[src/rtl/reptile_core.sv]
// Reptile multi-cycle CPU core: one FSM fetches 16-bit-format instructions over a
// stallable req/ack port and executes them against an 8-entry register bank.
module reptile_core #(
  parameter int unsigned DW = 16,
  parameter int unsigned AW = 12
) (
  input  logic          clk,
  input  logic          rst,
  input  logic [DW-1:0] i_mem_rdata,
  input  logic          i_mem_ack,
  output logic          o_mem_req,
  output logic          o_mem_we,
  output logic [AW-1:0] o_mem_addr,
  output logic [DW-1:0] o_mem_wdata,
  output logic          o_halted,
  output logic          o_zf
);

  typedef enum logic [2:0] {
    StBoot,
    StFetch,
    StExec,
    StMem,
    StHalted
  } state_e;

  state_e        r_state;
  logic [AW-1:0] r_pc;
  logic [AW-1:0] r_ia;
  logic [14:0]   r_ir;
  logic [DW-1:0] r_regs [8];
  logic          r_zf;
  logic          r_req;
  logic          r_we;
  logic [AW-1:0] r_addr;
  logic [DW-1:0] r_wdata;
  logic          r_halted;

  logic [2:0]    w_op;
  logic [2:0]    w_dest;
  logic [2:0]    w_s1;
  logic [2:0]    w_s2;
  logic [2:0]    w_fn;
  logic [DW-1:0] w_a;
  logic [DW-1:0] w_b;
  logic [DW-1:0] w_alu;
  logic [AW-1:0] w_off_ext;
  logic [AW-1:0] w_target;
  logic [AW-1:0] w_pc_exec;

  assign w_op   = r_ir[14:12];
  assign w_dest = r_ir[11:9];
  assign w_s1   = r_ir[8:6];
  assign w_s2   = r_ir[5:3];
  assign w_fn   = r_ir[2:0];
  assign w_a    = r_regs[w_s1];
  assign w_b    = r_regs[w_s2];

  always_comb begin
    w_alu = '0;
    case (w_fn)
      3'd0: w_alu = w_a + w_b;
      3'd1: w_alu = w_a - w_b;
      3'd2: w_alu = w_a & w_b;
      3'd3: w_alu = w_a | w_b;
      3'd4: w_alu = w_a ^ w_b;
      3'd5: w_alu = ~w_a;
      3'd6: w_alu = {w_a[DW-2:0], 1'b0};
      3'd7: w_alu = {1'b0, w_a[DW-1:1]};
      default: w_alu = '0;
    endcase
  end

  // Branch offsets are relative to the branch's own address, not the incremented PC.
  always_comb begin
    w_off_ext       = {AW{r_ir[11]}};
    w_off_ext[11:0] = r_ir[11:0];
  end

  assign w_target  = r_ia + w_off_ext;
  assign w_pc_exec = ((w_op == 3'd3) || ((w_op == 3'd4) && r_zf)) ? w_target : r_pc;

  always_ff @(posedge clk or posedge rst) begin
    if (rst) begin
      r_state  <= StBoot;
      r_pc     <= '0;
      r_ia     <= '0;
      r_ir     <= '0;
      r_zf     <= 1'b0;
      r_req    <= 1'b0;
      r_we     <= 1'b0;
      r_addr   <= '0;
      r_wdata  <= '0;
      r_halted <= 1'b0;
      for (int i = 0; i < 8; i++) r_regs[i] <= '0;
    end else begin
      case (r_state)
        StBoot: begin
          r_state <= StFetch;
          r_req   <= 1'b1;
          r_we    <= 1'b0;
          r_addr  <= r_pc;
        end
        StFetch: begin
          if (i_mem_ack) begin
            r_ir    <= i_mem_rdata[14:0];
            r_ia    <= r_pc;
            r_pc    <= r_pc + AW'(1);
            r_req   <= 1'b0;
            r_state <= StExec;
          end
        end
        StExec: begin
          // Default: next fetch is issued directly from here, at the resolved PC.
          r_state <= StFetch;
          r_req   <= 1'b1;
          r_we    <= 1'b0;
          r_addr  <= w_pc_exec;
          r_pc    <= w_pc_exec;
          case (w_op)
            3'd0: begin
              r_regs[w_dest] <= w_alu;
              r_zf           <= (w_alu == '0);
            end
            3'd1: begin
              r_state <= StMem;
              r_addr  <= w_b[AW-1:0];
            end
            3'd2: begin
              r_state <= StMem;
              r_addr  <= w_b[AW-1:0];
              r_we    <= 1'b1;
              r_wdata <= w_a;
            end
            3'd5: r_regs[w_dest] <= DW'(r_ir[8:0]);
            3'd6: begin
              r_state  <= StHalted;
              r_req    <= 1'b0;
              r_halted <= 1'b1;
            end
            default: ;
          endcase
        end
        StMem: begin
          if (i_mem_ack) begin
            if (!r_we) r_regs[w_dest] <= i_mem_rdata;
            r_state <= StFetch;
            r_we    <= 1'b0;
            r_addr  <= r_pc;
          end
        end
        StHalted: ;
        default: r_state <= StHalted;
      endcase
    end
  end

  assign o_mem_req   = r_req;
  assign o_mem_we    = r_we;
  assign o_mem_addr  = r_addr;
  assign o_mem_wdata = r_wdata;
  assign o_halted    = r_halted;
  assign o_zf        = r_zf;

endmodule

[config.mk]
export PLATFORM = ihp-sg13g2
export DESIGN_NAME = reptile_core
export DESIGN_NICKNAME = d
export VERILOG_FILES = /design/src/rtl/reptile_core.sv
export SDC_FILE = /design/constraint.sdc
export NUM_CORES = 1
export LEC_CHECK = 0
export ABC_AREA = 1
export BUFFER_PORTS_ARGS = -buffer_cell sg13g2_buf_2
export CORE_UTILIZATION = 56
export DETAILED_ROUTE_END_ITERATION = 8
export PLACE_DENSITY = 0.78
export SLEW_MARGIN = 20
export SYNTH_ARGS = -nofsm -noshare
export SYNTH_HDL_FRONTEND = slang
export SYNTH_SLANG_ARGS = --single-unit
[constraint.sdc]
create_clock -name clk -period 3.9 [get_ports clk]
set_input_delay 0.585 -clock clk [delete_from_list [all_inputs] [get_ports clk]]
set_output_delay 0.585 -clock clk [all_outputs]
set_load 0.02 [all_outputs]
==> results.md, run 1 <==
Timing:
- The final setup skew is 0.00983 ns.
- After routing, the total negative slack on setup checks comes to 0 ns.
- Setup repair after global routing left no endpoint under its margin.
- The max-slew violation total from the final report is 0.
- The max-fanout violation count is 0.
- Headroom to the max-slew limit came out at 0.765.
- Timing would allow up to 286 MHz.
- The final-report hold violation count is 0.
- The measured slew at the worst slew-check pin is 0.588 ns.
- The number of setup violations in the final report is 0.
- The time the final worst path needs with I/O delays and setup is 3.50 ns.
- The final critical-path share of the clock period is 0.897.

Yosys:
- In this run the mean area of a mapped cell was 13.4 sq um.
- Counting every instance in the synthesized netlist gives 1762.
- The sequential fraction of the synthesis area is 0.419.
- Summing every instance area after synthesis gives 23600 sq um.
- The number of distinct library cells after synthesis is 32.
- The register bit count reported by yosys is 202.
- The warning count from the yosys run is 1.
- The post-synthesis net count is 1781.

CTS:
- The root buffer cell chosen for the clock tree is buf_8.
- The clock passes through at most 3 buffers.
- The number of sinks driven by the clock tree is 202.
- Clock tree synthesis inserted a total of 31 buffers.
- The clock transition at the register clock pins on the worst setup and hold paths after CTS is 0.03 ns.
- The clock tree synthesis step divided the H-tree into 2 levels.
- In this run the post-CTS setup repair buffer count came out at 0.
- Hold repair after CTS inserted 0 buffers.
- The quantity of gates resized following cts is 0.
- The clock reaches the later pin of the worst-skew pair after 0.31 ns.
- TritonCTS built the clock tree.

Run status:
- The flow ran to the end, and the final reports show no timing, DRC or antenna violations.

GRT:
- In the global route stage, Metal3 resource usage came out at 0.202.
- For this run, global-route usage on Metal4 was measured as 0.00174.
- The initial antenna violation count is 0.
- The Metal2 track demand over resource is 0.293.
- The routing layer with the top usage in global route is Metal2.
- In the global route stage, overall resource usage came out at 0.122.
- The global route total overflow is 0.
- Entering global routing, the biggest net connects 9 pins.
- The via count of the first global-routing pass is 12400.
- The first global-routing pass estimated 83400 um of wire.

Drt:
- The post-detailed-route DRC marker count is 0.
- After detailed routing, the number of vias per cell comes to 6.83.
- Across all layers, the routed design uses 12900 vias.
- The routed wire length per instance is 28.6 um.
- The detailed-routing iteration count for the pre-antenna-repair pass is 5.
- The final layout contains routed wiring with a total length of 54200 um.
- The starting DRC count in detailed routing is 1042.
- The number of routed nets with antenna violations is 0.

Floorplanning:
- The initialized floorplan defines 53 standard-cell rows.
- Across the placement rows, the number of tap cells is 0.
- The I/O pin total is 51.
- The initial utilization of the core area, before any placement, comes to 0.575.
- The vertical die dimension is 240 um.
- The die is 240 um wide.
- The die covers 57800 sq um.
- The core region is 41100 sq um.

Critical path:
- The largest fanout on the critical path is 8.
- In this design, the critical path's most frequently occurring cell is nand3_1.
- The startpoint kind of the worst setup timing path is a flop.
- At the worst endpoint, the required time is 4.09 ns.
- The data arrival time of the worst path is 3.69 ns.
- The class of the most critical setup path is reg2reg.
- The sort of element at the end of the critical path is a flop.
- On the critical path, the stage with the largest delay is an instance of dfrbpq_1.
- On the worst path, the slowest cell contributes a delay of 0.26 ns.

Placement:
- The final weighted congestion in routability-driven placement is 0.501.
- After detailed placement, the design holds a cell count of 1859.
- The final HPWL from detailed placement is 42200 um.
- The number of buffer cells added on primary ports is 50.

Flow run:
- The count of maximum capacitance violations is 0.

Cells and area:
- The count of inserted antenna diode cells is 0.
- The finished layout holds 1893 standard cells, fillers aside.
- In the final design database the tool counted 1911 nets.
- The share of post-route cells with drive strength above 1 is 0.0761.
- The area growth from synthesis to layout is 8.48%.
- The filler cell count is 2153.

Min path:
- In this run the worst hold path is classified as reg2reg.
-- layout make-up --
cell class / instances / area [sq um] / share of cell area
repair buffers: 215 / 1660 / 0.0647
multi-input cells: 1230 / 11500 / 0.447
flip-flops and latches: 202 / 9900 / 0.386
clock buffers: 34 / 1430 / 0.0559
inverters: 212 / 1180 / 0.0460
-- kinds of logic after synthesis --
group / after synthesis / synth area share
simple gates: 578 / 0.200
compound gates: 571 / 0.227
xor+xnor: 33 / 0.0203
flops: 202 / 0.419
buf+inv: 330 / 0.0959
mux: 48 / 0.0369
-- routing by layer --
| metal | routed length [um] | up-vias |
|---|---|---|
| Metal4 | 3780 | 30 |
| Metal3 | 25200 | 679 |
| Metal2 | 25000 | 5929 |
| Metal1 | - | 6289 |
| Metal5 | 240 | - |
-- cells in the final DEF (no fill, tap or decap), types with 27 or more instances in the layout --
master / synthesis / final
buf_1: 78 / 162
inv_1: 206 / 205
a22oi_1: 40 / 40
mux2_1: 48 / 48
nand3_1: 95 / 95
nor2_1: 162 / 162
nand2_1: 212 / 212
xnor2_1: 27 / 27
buf_16: 2 / 29
buf_2: 27 / 53
o21ai_1: 236 / 236
dfrbpq_1: 202 / 202
a21oi_1: 270 / 270
-- Yosys cell counts, drive strengths merged --
cell type	instances	area [sq um]
a22oi	40	434
nor3	15	136
o21ai	236	2140
inv	212	1180
nand2b	23	225
nand3b	6	76.2
xnor2	27	392
a221oi	15	218
nand4	4	43.5
nor2b	29	336
nor2	166	1220
and3	1	12.7
buf	118	1090
a21o	9	114
dfrbpq	202	9900
mux2	48	871
and2	5	45.4
nand2	234	1780
a21oi	271	2460
nand3	95	862
xor2	6	87.1
-- sequential cells by signal (all words and copies together), names as in the netlist --
name,flops
o_mem_req,1
o_mem_wdata,16
o_mem_addr,12
r_ir,15
o_zf,1
o_mem_we,1
r_pc,12
r_state,3
r_regs,128
o_halted,1
r_ia,12
-- metrics by stage --
stage          setup slack, ns  hold slack (ns)  utilization  area (sq um)
2_1_floorplan             1.37            0.276            -         23600
3_3_place_gp             0.631            0.273        0.589         24200
3_5_place_dp             0.522            0.281        0.589         24200
4_1_cts                  0.500            0.289        0.624         25600
5_1_grt                 0.0876            0.297        0.624         25600
6_report                 0.401            0.287        0.624         25600
-- final timing paths --
kind | cells past startpoint | startpoint | slack [ns] | end
worst max register to register | 28 | r_ir[3]$_DFFE_PP0P_ | 0.40 | r_regs[13]$_DFFE_PP0P_
worst min register to register | 2 | o_mem_wdata[11]$_DFFE_PP0P_ | 0.29 | o_mem_wdata[11]$_DFFE_PP0P_
worst min-delay path | 2 | o_mem_wdata[11]$_DFFE_PP0P_ | 0.29 | o_mem_wdata[11]$_DFFE_PP0P_
worst max-delay path | 28 | r_ir[3]$_DFFE_PP0P_ | 0.40 | r_regs[13]$_DFFE_PP0P_
max in group asynchronous | 6 | rst | 2.27 | r_regs[71]$_DFFE_PP0P_
min in group asynchronous | 2 | rst | 0.60 | r_pc[11]$_DFFE_PP0P_
-- worst max-delay path: cells and delay by family (launching register included) --
family / cells / cell delay (ns)
AO/OA/AOI/OAI: 4 / 0.57
flip-flops: 1 / 0.26
AND/OR/NAND/NOR: 20 / 1.76
multiplexers: 1 / 0.18
buffers and inverters: 3 / 0.60
Power of run 1 is not shown: default switching activity piles up to over one toggle a cycle in this logic, so the estimate is an artifact.
==> run 2: changes to the inputs <==
--- a/config.mk
+++ b/config.mk
@@ -6,8 +6,10 @@
 export NUM_CORES = 1
 export LEC_CHECK = 0
 export ABC_AREA = 1
-export BUFFER_PORTS_ARGS = -buffer_cell sg13g2_buf_2
-export CORE_UTILIZATION = 56
+export BUFFER_PORTS_ARGS = -buffer_cell sg13g2_buf_1
+export CELL_PAD_IN_SITES_DETAIL_PLACEMENT = 0
+export CELL_PAD_IN_SITES_GLOBAL_PLACEMENT = 1
+export CORE_UTILIZATION = 44
 export DETAILED_ROUTE_END_ITERATION = 8
 export PLACE_DENSITY = 0.78
 export SLEW_MARGIN = 20
==> run 2 against run 1 <==
  * First-iteration DRC count down 43%
  * Flip-flop and latch count stayed put
  * Die area is 23% higher
  * Core utilization is 14 points lower
  * Clock skew down 0.0021 ns
  * Cell count rose by 0.21%
  * Non-clock buffer count up 4
  * Fmax is 0.51% higher
  * Count of clock-buffer cells in the layout unchanged
  * Largest cell class unchanged
==> results.md, run 2 (synthesis gave the netlist of run 1 again) <==
Run status:
- The run finished with clean final reports.

Timing:
- The max-fanout violation count is 0.
- The relative max-transition margin is 0.745.
- Setup repair after global routing left no endpoint under its margin.
- Setup violations remaining at the end of the flow were counted as 0.
- The final-report hold violation count is 0.
- The final critical-path share of the clock period is 0.893.
- The max-slew violation total from the final report is 0.
- For this run, the top clock speed supported by timing is 287 MHz.
- Between clock sinks in the finished design, the worst skew comes to 0.00775 ns.
- The time the final worst path needs with I/O delays and setup is 3.48 ns.
- The sum of negative setup slack is 0 ns.
- For the pin with the worst max-slew slack, the measured transition is 0.641 ns.

CTS:
- The buffer depth of the longest clock path is 3.
- Hold repair after CTS inserted 0 buffers.
- The clock transition at the register clock pins on the worst setup and hold paths after CTS is 0.03 ns.
- The later pin in the worst-skew pair is clocked with a latency of 0.31 ns.
- The root buffer cell chosen for the clock tree is buf_8.
- The TritonCTS clock tree is done.
- The H-tree generated during clock tree synthesis spans 2 levels.
- After clock tree synthesis, the setup repair step added 0 buffers.
- Buffers inserted during clock tree synthesis total 31.
- Clock tree synthesis found a total of 202 sinks.
- Gates resized during post-CTS repair numbered 0.

Drt:
- The vias after detailed routing is 12500.
- The first detailed-routing pass ran for 4 iterations.
- Summed over all layers, the routed wires come to 56600 um.
- The number of vias per cell is 6.61.
- In this run the remaining antenna-violating nets after routing total 0.
- Dividing the detail-routed wire length by the instance count gives 29.8 um.
- The starting DRC count in detailed routing is 590.
- The post-detailed-route DRC marker count is 0.

Critical path:
- The required time at the endpoint of the critical path is 4.08 ns.
- The worst setup path is captured at a flop.
- The class of the most critical setup path is reg2reg.
- On the critical path, the stage with the largest delay is an instance of dfrbpq_1.
- The data arrival time of the worst path is 3.66 ns.
- The cell repeated most along the worst path is nand2_2.
- Along the worst path, the maximum fanout reaches 8.
- In this design, the stage delay of the slowest critical-path cell is 0.31 ns.
- The startpoint kind of the worst setup timing path is a flop.

Placement:
- The number of buffer cells added on primary ports is 50.
- At the end of routability-driven placement, the weighted congestion stood at 0.491.
- The post-place instance area is 24100 sq um.
- The HPWL after detailed placement is 44900 um.

Floorplanning:
- 51 I/O pins were placed.
- The core footprint is 52500 sq um.
- The die covers 71100 sq um.
- The initial standard-cell utilization of the core is 0.450.
- The x dimension of the die is 267 um.
- The floorplan has 60 rows.
- The design received a total of 0 well taps at floorplan.
- The vertical die dimension is 267 um.

Cells and area:
- The register with the most flip-flops in the layout has 128 of them.
- The area growth from synthesis to layout is 8.21%.
- More flip-flops sit in one register than any other, and that register is r_regs.
- For this run, the post-layout net count is 1915.
- Of the cells placed in the final design, the portion with a size suffix greater than 1 is 0.0490.
- 0 antenna diodes ended up in the layout.
- Leaving out fill and tap cells, the most frequent cell in the layout is a21oi_1.
- The post-route cell area is 25600 sq um.
- In the layout the commonest cells are 270 x a21oi_1, 236 x o21ai_1, 217 x buf_1.

Flow run:
- The count of maximum capacitance violations is 0.

GRT:
- The via count of the first global-routing pass is 12500.
- The first global-routing pass estimated 87200 um of wire.
- The all-layer global routing usage is 0.103.
- The initial antenna violation count is 0.
- Entering global routing, the biggest net connects 9 pins.
- The global route total overflow is 0.

Min path:
- The worst min-delay path category is reg2reg.
-- run 2: cell count changes in the layout (fill, tap and decap cells not counted), sizes merged --
cell / before / now
buf: 249 / 253
-- run 2: metal layers --
| metal | share of wire | up-vias | wire [um] | track usage |
|---|---|---|---|---|
| Metal1 | - | 6300 | - | - |
| Metal2 | 0.48 | 5926 | 27300 | 0.237 |
| Metal3 | 0.48 | 316 | 27300 | 0.178 |
| Metal4 | 0.035 | 0 | 1960 | 0.00216 |
| Metal5 | 0 | - | 0 | 0 |
-- run 2: critical path: cells and delay by family, from the launching register on --
| family | cells | cell delay (ns) |
|---|---|---|
| simple gates | 25 | 2.07 |
| buf+inv | 2 | 0.49 |
| compound gates | 4 | 0.45 |
| flops | 1 | 0.31 |
-- run 2: final cells by class --
class	count	area [sq um]
multi-input combinational	1230	11500
clock buffer	34	1430
timing repair buffer	219	1590
sequential	202	9900
fill	3163	26900
inverter	212	1180
-- run 2: through the flow --
stage / util / hold WS (ns) / setup slack (ns) / instances
finish: 0.487 / 0.279 / 0.419 / 1897
floorplan: - / 0.276 / 1.37 / 1762
detailed placement: 0.460 / 0.278 / 0.533 / 1863
global route: 0.487 / 0.293 / 0.129 / 1897
global placement: 0.460 / 0.275 / 0.644 / 1863
CTS: 0.487 / 0.286 / 0.522 / 1897
-- run 2: worst paths after layout --
check,to,cells after the start,slack (ns),startpoint
setup / recovery,r_regs[14]$_DFFE_PP0P_,31,0.42,r_ir[5]$_DFFE_PP0P_
hold / removal,o_halted$_DFFE_PP0P_,1,0.28,o_halted$_DFFE_PP0P_
setup reg to reg,r_regs[14]$_DFFE_PP0P_,31,0.42,r_ir[5]$_DFFE_PP0P_
hold reg to reg,o_halted$_DFFE_PP0P_,1,0.28,o_halted$_DFFE_PP0P_
max in group asynchronous,r_ir[6]$_DFFE_PP0P_,6,2.34,rst
min in group asynchronous,r_regs[64]$_DFFE_PP0P_,2,0.60,rst
Power of run 2 is left out for the same reason.
